$ cat src/rtl/pipe_stage_elastic.sv
// Elastic inter-stage register: valid/ready handshake, optional two-entry skid buffer,
// synchronous flush to a bubble and a sticky halt latch that stops intake.
module pipe_stage_elastic #(
   parameter int                DATA_W      = 96,
   parameter int                CTRL_W      = 32,
   parameter logic [CTRL_W-1:0] BUBBLE_CTRL = {CTRL_W{1'b0}},
   parameter bit                SKID        = 1'b1
) (
   input  logic              clk,
   input  logic              reset,
   input  logic              flush,
   input  logic              in_valid,
   output logic              in_ready,
   input  logic [DATA_W-1:0] in_data,
   input  logic [CTRL_W-1:0] in_ctrl,
   input  logic              in_halt,
   output logic              out_valid,
   input  logic              out_ready,
   output logic [DATA_W-1:0] out_data,
   output logic [CTRL_W-1:0] out_ctrl,
   output logic              out_halt,
   output logic              halted,
   output logic [1:0]        occupancy
);

   logic              main_valid_q, main_valid_d;
   logic [DATA_W-1:0] main_data_q,  main_data_d;
   logic [CTRL_W-1:0] main_ctrl_q,  main_ctrl_d;
   logic              main_halt_q,  main_halt_d;
   logic              skid_valid_q, skid_valid_d;
   logic [DATA_W-1:0] skid_data_q,  skid_data_d;
   logic [CTRL_W-1:0] skid_ctrl_q,  skid_ctrl_d;
   logic              skid_halt_q,  skid_halt_d;
   logic              halted_q,     halted_d;
   logic              in_fire, out_fire, main_load;

   // With the skid buffer, in_ready looks only at registered state.
   assign in_ready  = SKID ? (!skid_valid_q && !halted_q)
                           : ((!main_valid_q || out_ready) && !halted_q);
   assign in_fire   = in_valid && in_ready;
   assign out_fire  = main_valid_q && out_ready;
   assign main_load = !main_valid_q || out_fire;

   always_comb begin
      main_valid_d = main_valid_q;
      main_data_d  = main_data_q;
      main_ctrl_d  = main_ctrl_q;
      main_halt_d  = main_halt_q;
      skid_valid_d = skid_valid_q;
      skid_data_d  = skid_data_q;
      skid_ctrl_d  = skid_ctrl_q;
      skid_halt_d  = skid_halt_q;
      halted_d     = halted_q || (in_fire && in_halt);

      if (flush) begin
         main_valid_d = 1'b0;
         main_ctrl_d  = BUBBLE_CTRL;
         main_halt_d  = 1'b0;
         skid_valid_d = 1'b0;
      end else if (main_load) begin
         if (skid_valid_q) begin
            main_valid_d = 1'b1;
            main_data_d  = skid_data_q;
            main_ctrl_d  = skid_ctrl_q;
            main_halt_d  = skid_halt_q;
            skid_valid_d = 1'b0;
         end else if (in_fire) begin
            main_valid_d = 1'b1;
            main_data_d  = in_data;
            main_ctrl_d  = in_ctrl;
            main_halt_d  = in_halt;
         end else begin
            main_valid_d = 1'b0;
            main_ctrl_d  = BUBBLE_CTRL;
            main_halt_d  = 1'b0;
         end
      end else if (SKID && in_fire) begin
         // Main is stalled, so the accepted beat parks in the skid entry.
         skid_valid_d = 1'b1;
         skid_data_d  = in_data;
         skid_ctrl_d  = in_ctrl;
         skid_halt_d  = in_halt;
      end
   end

   always_ff @(posedge clk or negedge reset) begin
      if (!reset) begin
         main_valid_q <= 1'b0;
         main_data_q  <= '0;
         main_ctrl_q  <= BUBBLE_CTRL;
         main_halt_q  <= 1'b0;
         skid_valid_q <= 1'b0;
         skid_data_q  <= '0;
         skid_ctrl_q  <= BUBBLE_CTRL;
         skid_halt_q  <= 1'b0;
         halted_q     <= 1'b0;
      end else begin
         main_valid_q <= main_valid_d;
         main_data_q  <= main_data_d;
         main_ctrl_q  <= main_ctrl_d;
         main_halt_q  <= main_halt_d;
         skid_valid_q <= skid_valid_d;
         skid_data_q  <= skid_data_d;
         skid_ctrl_q  <= skid_ctrl_d;
         skid_halt_q  <= skid_halt_d;
         halted_q     <= halted_d;
      end
   end

   assign out_valid = main_valid_q;
   assign out_data  = main_data_q;
   assign out_ctrl  = main_ctrl_q;
   assign out_halt  = main_halt_q;
   assign halted    = halted_q;
   assign occupancy = {1'b0, main_valid_q} + {1'b0, skid_valid_q};

endmodule

$ cat config.mk
export PLATFORM = asap7
export DESIGN_NAME = pipe_stage_elastic
export DESIGN_NICKNAME = d
export VERILOG_FILES = /design/src/rtl/pipe_stage_elastic.sv
export SDC_FILE = /design/constraint.sdc
export NUM_CORES = 1
export LEC_CHECK = 0
export CELL_PAD_IN_SITES_DETAIL_PLACEMENT = 1
export CELL_PAD_IN_SITES_GLOBAL_PLACEMENT = 2
export CORE_MARGIN = 2
export CORE_UTILIZATION = 43
export CORNER = TC
export CTS_CLUSTER_DIAMETER = 40
export DETAILED_ROUTE_END_ITERATION = 12
export DONT_BUFFER_PORTS = 1
export GPL_ROUTABILITY_DRIVEN = 0
export HOLD_SLACK_MARGIN = 15.0
export MAX_ROUTING_LAYER = M5
export PLACE_DENSITY_LB_ADDON = 0.1
export SLEW_MARGIN = 30
export SYNTH_ARGS = -nofsm -noshare
export SYNTH_HDL_FRONTEND = slang
export SYNTH_SLANG_ARGS = --single-unit
export TNS_END_PERCENT = 20
$ cat constraint.sdc
# times in ps, capacitances in fF
create_clock -name clk -period 450 [get_ports clk]
set_input_delay 45 -clock clk [delete_from_list [all_inputs] [get_ports clk]]
set_output_delay 45 -clock clk [all_outputs]
set_load 2 [all_outputs]
$ cat asap7_excerpts/config.mk
# From asap7/config.mk (excerpt)
# A value set with ?= is a default, which the design's own settings replace.
export DONT_USE_CELLS          = *x1p*_ASAP7* *xp*_ASAP7*
export DONT_USE_CELLS          += SDF* ICG*
export IO_PLACER_H             ?= M4
export IO_PLACER_V             ?= M5
export MIN_ROUTING_LAYER       ?= M2
export MIN_CLK_ROUTING_LAYER   ?= M4
export MAX_ROUTING_LAYER       ?= M7
$ cat asap7_excerpts/tech.lef
# From asap7/lef/asap7_tech_1x_201209.lef (excerpt)
LAYER M2
  TYPE ROUTING ;
  DIRECTION HORIZONTAL ;
  WIDTH 0.018 ;
  PITCH 0.045 0.036 ;
END M2
LAYER M3
  TYPE ROUTING ;
  DIRECTION VERTICAL ;
  PITCH 0.036 ;
  WIDTH 0.018 ;
END M3
LAYER M4
  TYPE ROUTING ;
  DIRECTION HORIZONTAL ;
  PITCH 0.048 ;
  WIDTH 0.024 ;
END M4
LAYER M5
  TYPE ROUTING ;
  DIRECTION VERTICAL ;
  PITCH 0.048 ;
  WIDTH 0.024 ;
END M5
LAYER M6
  TYPE ROUTING ;
  DIRECTION HORIZONTAL ;
  PITCH 0.064 ;
  WIDTH 0.032 ;
END M6
LAYER M7
  TYPE ROUTING ;
  DIRECTION VERTICAL ;
  PITCH 0.064 ;
  WIDTH 0.032 ;
  TYPE ROUTING ;
  DIRECTION VERTICAL ;
END M7
# From asap7/lef/asap7sc7p5t_28_R_1x_220121a.lef (excerpt)
SITE asap7sc7p5t
  CLASS CORE ;
  SIZE 0.054 BY 0.270 ;
END asap7sc7p5t
$ cat asap7_excerpts/setRC.tcl
# From asap7/setRC.tcl (excerpt)
# kohm/um and fF/um, for estimates until the routed wires are extracted.
set_layer_rc -layer M2 -resistance 4.62311E-02 -capacitance 1.84542E-01
set_layer_rc -layer M3 -resistance 3.63251E-02 -capacitance 1.53955E-01
set_layer_rc -layer M4 -resistance 2.03083E-02 -capacitance 1.89434E-01
set_layer_rc -layer M5 -resistance 1.93005E-02 -capacitance 1.71593E-01
set_layer_rc -layer M6 -resistance 1.18619E-02 -capacitance 1.76146E-01
set_layer_rc -layer M7 -resistance 1.25311E-02 -capacitance 1.47030E-01
set_wire_rc -signal -resistance 3.23151E-02 -capacitance 1.73323E-01
set_wire_rc -clock -resistance 5.13971E-02 -capacitance 1.44549E-01
$ cat asap7_excerpts/cells.lib
/* Excerpt of the cell library that the flow read, with its values unchanged. Cells: for some kinds
   of gate, the type with the most instances after synthesis (run 1). Some cells of the worst setup
   path after layout (run 1) are included. Delay tables are given for some arcs of that path, cut to
   the rows and columns near its slews and loads. Where several tables fit an arc's edges, the
   slowest sets its delay; tables that set no delay on this path are left out. All files have the
   units and conditions of the first. Everything else is left out. */
/* asap7/lib/NLDM/asap7sc7p5t_AO_RVT_TT_nldm_211120.lib.gz */
library (asap7sc7p5t_AO_RVT_TT_nldm_211120) {
  delay_model : table_lookup;
  capacitive_load_unit (1,ff);
  leakage_power_unit : "1pW";
  time_unit : "1ps";
  voltage_unit : "1V";
  input_threshold_pct_fall : 50;
  input_threshold_pct_rise : 50;
  nom_temperature : 25;
  nom_voltage : 0.7;
  output_threshold_pct_fall : 50;
  output_threshold_pct_rise : 50;
  slew_lower_threshold_pct_fall : 10;
  slew_lower_threshold_pct_rise : 10;
  slew_upper_threshold_pct_fall : 90;
  slew_upper_threshold_pct_rise : 90;
  operating_conditions (PVT_0P7V_25C) {
    process : 1;
    temperature : 25;
    voltage : 0.7;
  }
  lu_table_template (delay_template_7x7_x1) {
    variable_1 : input_net_transition;
    variable_2 : total_output_net_capacitance;
  }
  cell (AO21x1_ASAP7_75t_R) {
    area : 0.08748;
    leakage_power () {
      value : 121.333;
    }
    pin (Y) {
      direction : output;
      function : "(A1 * A2) + (B)";
      max_capacitance : 46.08;
      timing () {
        related_pin : "B";
        timing_sense : positive_unate;
        timing_type : combinational;
        when : "(!A1 * A2)";
        cell_fall (delay_template_7x7_x1) {
          index_1 ("10, 20, 40");
          index_2 ("0.72, 1.44, 2.88");
          values ( \
            "22.0584, 25.1099, 30.3734", \
            "24.6174, 27.6486, 32.9208", \
            "28.9417, 32.0751, 37.433" \
          );
        }
      }
    }
    pin (A1) {
      direction : input;
      capacitance : 0.556025;
      rise_capacitance : 0.556025;
      fall_capacitance : 0.547479;
    }
    pin (A2) {
      direction : input;
      capacitance : 0.57002;
      rise_capacitance : 0.57002;
      fall_capacitance : 0.56961;
    }
    pin (B) {
      direction : input;
      capacitance : 0.570737;
      rise_capacitance : 0.56451;
      fall_capacitance : 0.570737;
    }
  }
}
/* asap7/lib/NLDM/asap7sc7p5t_INVBUF_RVT_TT_nldm_220122.lib.gz */
library (asap7sc7p5t_INVBUF_RVT_TT_nldm_211120) {
  lu_table_template (delay_template_7x7_x1) {
    variable_1 : input_net_transition;
    variable_2 : total_output_net_capacitance;
  }
  cell (BUFx2_ASAP7_75t_R) {
    area : 0.0729;
    pin (Y) {
      direction : output;
      function : "A";
      max_capacitance : 92.16;
      timing () {
        related_pin : "A";
        timing_sense : positive_unate;
        timing_type : combinational;
        cell_fall (delay_template_7x7_x1) {
          index_1 ("5, 10, 20, 40");
          index_2 ("1.44, 2.88");
          values ( \
            "18.469, 21.5177", \
            "20.1543, 23.2247", \
            "23.8343, 26.8191", \
            "30.2713, 33.4216" \
          );
        }
      }
    }
    pin (A) {
      direction : input;
      capacitance : 0.534279;
      rise_capacitance : 0.534279;
      fall_capacitance : 0.53423;
    }
  }
  cell (INVx1_ASAP7_75t_R) {
    area : 0.04374;
    leakage_power () {
      value : 51.1588;
    }
    pin (Y) {
      direction : output;
      function : "!A";
      max_capacitance : 46.08;
    }
    pin (A) {
      direction : input;
      capacitance : 0.619928;
      rise_capacitance : 0.619928;
      fall_capacitance : 0.619647;
    }
  }
}
/* asap7/lib/NLDM/asap7sc7p5t_SEQ_RVT_TT_nldm_220123.lib */
library (asap7sc7p5t_SEQ_RVT_TT_nldm_220123) {
  lu_table_template (delay_template_7x7) {
    variable_1 : input_net_transition;
    variable_2 : total_output_net_capacitance;
  }
  cell (DFFASRHQNx1_ASAP7_75t_R) {
    area : 0.37908;
    leakage_power () {
      value : 288.555;
    }
    pin (QN) {
      direction : output;
      function : "IQN";
      max_capacitance : 46.08;
      timing () {
        related_pin : "CLK";
        timing_sense : non_unate;
        timing_type : rising_edge;
        cell_fall (delay_template_7x7) {
          index_1 ("10, 20, 40");
          index_2 ("5.76, 11.52");
          values ( \
            "82.3745, 103.994", \
            "85.7377, 107.359", \
            "91.4094, 113.046" \
          );
        }
      }
    }
    pin (CLK) {
      direction : input;
      capacitance : 0.462899;
      rise_capacitance : 0.462899;
      fall_capacitance : 0.461096;
    }
    pin (D) {
      direction : input;
      capacitance : 0.561679;
      rise_capacitance : 0.561679;
      fall_capacitance : 0.558755;
    }
    pin (RESETN) {
      direction : input;
      capacitance : 0.73979;
      rise_capacitance : 0.73979;
      fall_capacitance : 0.737324;
    }
    pin (SETN) {
      direction : input;
      capacitance : 1.07945;
      rise_capacitance : 1.07724;
      fall_capacitance : 1.07945;
    }
    ff (IQN,IQNN) {
      clear : "!SETN";
      clocked_on : "CLK";
      next_state : "!D";
      preset : "!RESETN";
    }
  }
}
/* asap7/lib/NLDM/asap7sc7p5t_SIMPLE_RVT_TT_nldm_211120.lib.gz */
library (asap7sc7p5t_SIMPLE_RVT_TT_nldm_211120) {
  lu_table_template (delay_template_7x7_x1) {
    variable_1 : input_net_transition;
    variable_2 : total_output_net_capacitance;
  }
  cell (NOR2x1_ASAP7_75t_R) {
    area : 0.08748;
    leakage_power () {
      value : 82.0628;
    }
    pin (Y) {
      direction : output;
      function : "(!A * !B)";
      max_capacitance : 46.08;
      timing () {
        related_pin : "B";
        timing_sense : negative_unate;
        timing_type : combinational;
        cell_fall (delay_template_7x7_x1) {
          index_1 ("80, 160, 320");
          index_2 ("0.72, 1.44, 2.88");
          values ( \
            "20.1884, 25.9605, 35.1044", \
            "26.9752, 34.8514, 47.2917", \
            "36.3657, 47.0843, 63.6853" \
          );
        }
      }
    }
    pin (A) {
      direction : input;
      capacitance : 1.00136;
      rise_capacitance : 0.963743;
      fall_capacitance : 1.00136;
    }
    pin (B) {
      direction : input;
      capacitance : 1.01718;
      rise_capacitance : 1.01718;
      fall_capacitance : 1.01471;
    }
  }
  cell (OR3x1_ASAP7_75t_R) {
    area : 0.08748;
    pin (Y) {
      direction : output;
      function : "(A) + (B) + (C)";
      max_capacitance : 46.08;
      timing () {
        related_pin : "A";
        timing_sense : positive_unate;
        timing_type : combinational;
        cell_fall (delay_template_7x7_x1) {
          index_1 ("40, 80");
          index_2 ("2.88, 5.76, 11.52");
          values ( \
            "44.7739, 55.0552, 74.2353", \
            "53.1983, 63.8639, 83.2008" \
          );
        }
      }
    }
    pin (A) {
      direction : input;
      capacitance : 0.591509;
      rise_capacitance : 0.591509;
      fall_capacitance : 0.589412;
    }
    pin (B) {
      direction : input;
      capacitance : 0.553062;
      rise_capacitance : 0.541743;
      fall_capacitance : 0.553062;
    }
    pin (C) {
      direction : input;
      capacitance : 0.553348;
      rise_capacitance : 0.540973;
      fall_capacitance : 0.553348;
    }
  }
}
# Cells and area after synthesis (run 1), for the excerpt's cell types
[synth_cell_usage]
columns = ["lib_cell", "n", "total_area_um2"]
rows = [
  ["DFFASRHQNx1", 261, 98.940],
  ["AO21x1", 162, 14.172],
  ["NOR2x1", 132, 11.547],
  ["INVx1", 132, 5.774],
  ["BUFx2", 59, 4.301],
  ["OR3x1", 2, 0.175],
  ["other types (16)", 355, 39.658],
  ["all cells", 1103, 174.566],
]

# Worst setup path after layout (run 1), arc by arc
# With extracted wires. A load is pins plus wire; the timer also models wire resistance, so a delay can differ from the table's value at that load.
[layout_launch]
path_kind = "flip-flop to flip-flop"
launch_clock_arrival_ps = 97.9
[layout_arcs]
columns = ["lib_cell", "arc", "edge_in_out", "wire_delay_in_ps", "in_slew_ps", "fanout", "output_load_fF", "cell_delay_ps", "out_arrival_ps"]
rows = [
  ["DFFASRHQNx1", "CLK to QN", "rise to fall", 0.0, 15.7, 5, 5.96, 84.4, 182.3],
  ["OR3x1", "A to Y", "fall to fall", 0.8, 59.7, 2, 2.92, 49.0, 232.1],
  ["NOR2x2", "B to Y", "fall to rise", 0.2, 28.0, 21, 21.79, 53.0, 285.3],
  ["BUFx10", "A to Y", "rise to rise", 0.9, 106.5, 74, 69.09, 52.0, 338.2],
  ["NOR2x1", "B to Y", "rise to fall", 64.6, 208.8, 1, 0.64, 28.9, 431.6],
  ["AO21x1", "B to Y", "fall to fall", 0.0, 34.3, 1, 0.59, 27.1, 458.8],
  ["BUFx2", "A to Y", "fall to fall", 0.0, 13.7, 1, 0.74, 20.0, 478.9],
  ["BUFx2", "A to Y", "fall to fall", 0.1, 7.3, 1, 0.81, 17.9, 496.9],
]
[layout_path_end]
arrival_time_ps = 496.9
required_time_ps = 536.0
slack_ps = 39.1

==> out/metrics.yaml, run 1 <==
cts.path.max_buffers: 3
combPwrFrac_pct: 9.9
num-nets-final: 2095
clk_pin_slew_ps: 16
rsz0062_at_grt: "no"
cts_buffers: 35
drv_slew: 0
crit_buf_inv: 3
cp.arrival_ps: 497
ios: 268
yosysTopAreaCellShare_pct: 56.7
die_x_um: 24.1
vdd_drop_max_v: 0.00204
grt_pass1_vias: 11700
synthTopCellsByCount: "DFFASRHQNx1, AO21x1, INVx1, NOR2x1"
postCtsSetupBuffers: 0
synthCells: 1103
hpwl_mm: 2.74
portBuffers: 0
grt_pass1_wl_mm: 6.70
layout-drive-gt1-share_pct: 40.7
grt-ovfl-total: 0
vias_per_cell: 6.55
cp_max_fo: 74
seq_area_um2: 98.9
area_growth_pct: 38.0
drc_errors: 0
pwr-share-seq_pct: 43.9
switching_share_pct: 25.1
intPower_uw: 988
async_reset_ff_share_pct: 100
hold_class: "in2reg"
clock_latency_ps: 98
path_class: "reg2reg"
crit_family: "simple AND/OR/NAND/NOR gates"
drv_cap: 0
timing.fmax_mhz: 2430
cp_data_required_time_ps: 536
antenna_left: 0
num_rows: 74
dr.pass1.iters: 3
hold_violations: 0
synth_area_leaders: "DFFASRHQNx1, AO21x1, NOR2x1"
skew_ps: 8.73
cpPeakStageDelay_ps: 84
path_common_cell: "BUFx2"
avgSynthCellArea_um2: 0.158
num_antenna_cells: 0
synth_top_area_cell: "DFFASRHQNx1"
p_leak_nw: 207
post-route-period-util_pct: 91.3
core_area_um2: 401
postSynth.topFlopCell: "DFFASRHQNx1"
cp-end-kind: "register"
syn-cell-area_um2: 175
start_util_pct: 43.5
h-tree-depth: 2
cts_tree: "built"
clock-root-buffer: "BUFx4"
die-area_um2: 583
power_mw: 1.32
multi_input_area_um2: 62.9
fillCellCount: 2960
grtUsageTotal_pct: 11.6
synth.most_common_cell: "DFFASRHQNx1"
drt_first_iter_violations: 322
final.setup.tns_ps: 0
min_period_ps: 411
die_h_um: 24.1
post_drt_wl_per_cell_um: 2.35
ys_warn_count: 1
p_switching_uw: 331
clkPwrFrac_pct: 46.2
wl_mm: 5.02
cp_cell_sequence: "OR3x1, NOR2x2, BUFx10, NOR2x1, AO21x1, BUFx2, BUFx2"
synth_seq_cells: 261
synth_cell_types: 22
grt_max_degree: 262
vias: 14000
clock_sinks: 261
worst_pin_slew_ps: 239
setup_viol: 0
relSlewSlack_pct: 25.3
cp-start-kind: "register"
outcome: "completed"
slowest_stage: "DFFASRHQNx1"
synth-seq-area-share_pct: 56.7
power_density_nw_per_um2: 5480
utilization_pct: 60.0
==> layout make-up <==
cell class	instances	area share [%]
sequential	261	41.1
multi-input combinational	627	26.1
timing repair buffer	643	20.2
tie	261	4.74
clock buffer	61	3.61
inverter	132	2.40
tap	148	1.79
clock inverter	1	0.0424
==> worst reg2reg max path, stage delays in order (launching register included) <==
cell,delay [ps]
DFFASRHQNx1,84
OR3x1,50
NOR2x2,53
BUFx10,53
NOR2x1,93
AO21x1,27
BUFx2,20
BUFx2,18
==> registers in the layout, summed over array words and instances, names as in the netlist <==
register and count:
skid_halt_q 1, skid_data_q 96, out_data 96, out_ctrl 32, out_valid 1, skid_valid_q 1
skid_ctrl_q 32, out_halt 1, halted 1
==> logic make-up (layout without fill, tap and decap cells) <==
family                 count (synthesis)  count (layout)  synth area share, %
flip-flops                           261             261                 56.7
buffers and inverters                214             837                 7.26
AO/OA/AOI/OAI                        391             391                 24.0
other                                  1             261               0.0251
XOR/XNOR                               1               1               0.0919
AND/OR/NAND/NOR                      235             235                 11.9
==> metal layers <==
| metal | part of all wire [%] | routed length (um) | vias to the layer above | global-route usage [%] |
|---|---|---|---|---|
| M2 | 35 | 1770 | 7824 | 19.0 |
| M7 | 0 | 0 | - | - |
| M6 | 0 | 0 | 0 | - |
| M3 | 49 | 2480 | 865 | 17.1 |
| M1 | - | - | 5096 | - |
| M5 | 4.7 | 235 | 0 | 3.32 |
| M4 | 11 | 534 | 196 | 4.50 |
==> power by group through the flow <==
stage / clock [mW] / combinational (mW) / sequential [mW]
finish: 0.610 / 0.130 / 0.579
global route: 0.640 / 0.138 / 0.579
CTS: 0.616 / 0.0827 / 0.581
global placement: 0 / 0.0370 / 0.593
floorplan: 0 / 0.0344 / 0.591
detailed placement: 0 / 0.0375 / 0.593
==> through the flow <==
| step | hold WS [ps] | area, um2 | std cells | setup WS (ps) |
|---|---|---|---|---|
| after floorplan | 23.8 | 186 | 1363 | 162 |
| after global placement | 33.2 | 185 | 1445 | 101 |
| after detailed placement | 31.7 | 185 | 1445 | 98.2 |
| after CTS | -51.6 | 216 | 1810 | 65.7 |
| after global routing | 13.9 | 241 | 2134 | 43.3 |
| final | 22.1 | 241 | 2134 | 39.1 |
==> cells in the final DEF, fill, tap and decap left out, types with 39 or more instances in the layout <==
cell         count
AO21x1         161
DFFASRHQNx1    261
AOI21x1         97
BUFx2          639
NAND2x1         97
BUFx8           39
TIEHIx1        261
OA211x2         96
NOR2x1         132
INVx1          132
==> final timing paths <==
kind / from / end / slack [ps] / cells after the start
setup / recovery: out_valid / skid_data_q[12] / 39 / 7
hold / removal: in_ctrl[17] / out_ctrl[17] / 22 / 5
setup reg to reg: out_valid / skid_data_q[12] / 39 / 7
hold reg to reg: out_data[53] / out_data[53] / 58 / 1
max in group asynchronous: reset / out_data[77] / 231 / 7
min in group asynchronous: reset / skid_data_q[10] / 36 / 6
==> timing repair <==
| item | in CTS | in global routing |
|---|---|---|
| endpoints found under the hold margin | 522 | 304 |
| hold buffers | 303 | 321 |
| endpoints found under the setup margin | 0 | 0 |
Power figures use the tool's default switching activity.
==> run 2, diff against run 1 <==
--- a/config.mk
+++ b/config.mk
@@ -7,7 +7,8 @@
 export LEC_CHECK = 0
 export CELL_PAD_IN_SITES_DETAIL_PLACEMENT = 1
 export CELL_PAD_IN_SITES_GLOBAL_PLACEMENT = 2
-export CORE_MARGIN = 2
+export CORE_ASPECT_RATIO = 2
+export CORE_MARGIN = 1
 export CORE_UTILIZATION = 43
 export CORNER = TC
 export CTS_CLUSTER_DIAMETER = 40
==> run 2 against run 1 <==
Non-clock buffer count is 142 lower; die area down 15%; sequential power barely moved; clock power is 20% lower; design area decreased by 4.6%; routed wire length shrank 14%; worst hold slack lost 5.3 ps; fmax is 7.8% higher; register-to-register slack gained 30 ps.
==> out/metrics.yaml, run 2 (synthesis results as in run 1) <==
post-route-period-util_pct: 84.7  # -6.6 points
clock-root-buffer: "BUFx8"
drc_errors: 0  # unchanged
grt_pass1_wl_mm: 6.32  # -5.7%
ctsHoldBuffers: 307  # +1.3%
utilization_pct: 57.1  # -2.9 points
post-place-ws_ps: 89.9  # -8.36 ps
wl_mm: 4.31  # -14%
power_density_nw_per_um2: 5130  # -6.4%
num_antenna_cells: 0  # unchanged
grt_pass1_vias: 11800  # +0.54%
p_leak_nw: 194  # -6.0%
cp_data_required_time_ps: 515  # -21 ps
multi_input_area_um2: 62.9  # unchanged
vdd_drop_max_v: 0.00277  # +36%
min_period_ps: 381  # -29.7 ps
final.setup.tns_ps: 0  # unchanged
cp-start-kind: "register"
rsz0062_at_grt: "no"
worst-r2r-cell-count: 6  # -1
h-tree-depth: 1  # -1
vias_per_cell: 6.50  # -0.76%
die_h_um: 30.5  # +26%
hold_class: "in2reg"
r2r_slack_ps: 69  # +30 ps
whs_endpoint: "skid_data_q[18]"
finalInstanceArea_um2: 230  # -4.6%
placed_area_um2: 187  # +0.90%
drv_cap: 0  # unchanged
timing.fmax_mhz: 2620  # +7.8%
num_rows: 105  # +42%
switching_share_pct: 25.9  # +0.75 points
cp.arrival_ps: 446  # -51 ps
start_util_pct: 43.4  # -0.14 points
p_switching_uw: 305  # -8.0%
path_class: "reg2reg"
reg2reg_from: "skid_valid_q"
cts_tree: "built"
relSlewSlack_pct: 38.9  # +14 points
setup_viol: 0  # unchanged
clkPwrFrac_pct: 41.5  # -4.7 points
holdPathStages: 4  # -1
grt-ovfl-total: 0  # unchanged
worst_pin_slew_ps: 195  # -43.7 ps
whs_ps: 16.8  # -5.29 ps
num-nets-final: 1932  # -7.8%
hold_violations: 0  # unchanged
power_mw: 1.18  # -11%
min-delay-start: "in_data[18]"
area_growth_pct: 31.7
antenna_left: 0  # unchanged
fin_cells: 2014  # -5.6%
intPower_uw: 874  # -12%
cts_buffers: 14  # -60%
cp_max_fo: 64  # -14%
portBuffers: 0  # unchanged
clk_pin_slew_ps: 19  # +3 ps
vias: 13100  # -6.3%
fillCellCount: 2894  # -2.2%
grtUsageTotal_pct: 12.6  # +1.0 points
pwr-share-seq_pct: 48.9  # +5.0 points
skew_ps: 6.65  # -2.08 ps
layout-drive-gt1-share_pct: 34.7  # -6.0 points
clock_sinks: 261  # unchanged
clock_latency_ps: 82  # -16 ps
drt_first_iter_violations: 364  # +13%
outcome: "completed"
setup_ws_ps: 68.7  # +29.7 ps
ios: 268  # unchanged
die_x_um: 16.2  # -33%
final_common_cell: "BUFx2"
drv_slew: 0  # unchanged
postCtsSetupBuffers: 0  # unchanged
cts.path.max_buffers: 3  # unchanged
r2r_end: "skid_ctrl_q[30]"
dr.pass1.iters: 4  # +1
hpwl_mm: 2.43  # -11%
combPwrFrac_pct: 9.6  # -0.3 points
post_drt_wl_per_cell_um: 2.14  # -9.1%
core_area_um2: 403  # +0.32%
placed_cells: 1504  # +4.1%
cp-end-kind: "register"
seq_area_um2: 98.9  # unchanged
layout_common_cells: "BUFx2, DFFASRHQNx1, TIEHIx1"
grt_max_degree: 262  # unchanged
die-area_um2: 495  # -15%
## run 2: cell types whose count changed in the layout (fill, tap and decap cells not counted), sizes merged
| cell | previous run | this run |
|---|---|---|
| BUF | 704 | 521 |
| INV | 133 | 134 |
## run 2: how the worst max path moves through the flow
stage                       startpoint               to  slack, ps  cells after the start
after floorplan                 halted     out_data[19]        162                      6
after global placement    skid_valid_q     out_data[22]         95                      5
after detailed placement  skid_valid_q     out_data[33]         90                      5
after CTS                 skid_valid_q         in_ready         48                      2
after global routing      skid_valid_q  skid_ctrl_q[30]         64                      6
final                     skid_valid_q  skid_ctrl_q[30]         69                      6
## run 2: power by group through the flow
stage / Sequential, mW / Clock (mW) / Combinational [mW]
after floorplan: 0.591 / 0 / 0.0344
after global placement: 0.593 / 0 / 0.0364
after detailed placement: 0.593 / 0 / 0.0368
after CTS: 0.579 / 0.498 / 0.0827
after global routing: 0.576 / 0.516 / 0.120
final: 0.577 / 0.489 / 0.113
## run 2: routing by layer
| metal | GRT usage, % | up-vias | routed length (um) |
|---|---|---|---|
| M6 | - | 0 | 0 |
| M2 | 22.8 | 7467 | 1630 |
| M3 | 18.9 | 769 | 2140 |
| M5 | 2.36 | 0 | 114 |
| M4 | 3.64 | 107 | 423 |
| M7 | - | - | 0 |
| M1 | - | 4751 | - |
## run 2: worst max-delay path, stage by stage, from the launching register on
cell	delay (ps)
DFFASRHQNx1	101
NAND3x2	49
NOR2x2	51
BUFx6f	48
NOR2x1	26
AO21x1	21
BUFx2	18
## run 2: final cells by class
| class | instances | share of cell area, % |
|---|---|---|
| clock buffer | 20 | 2.35 |
| clock inverter | 2 | 0.0697 |
| inverter | 132 | 2.51 |
| multi-input combinational | 627 | 27.4 |
| sequential | 261 | 43.0 |
| tap | 210 | 2.66 |
| tie | 261 | 4.96 |
| timing repair buffer | 501 | 17.1 |
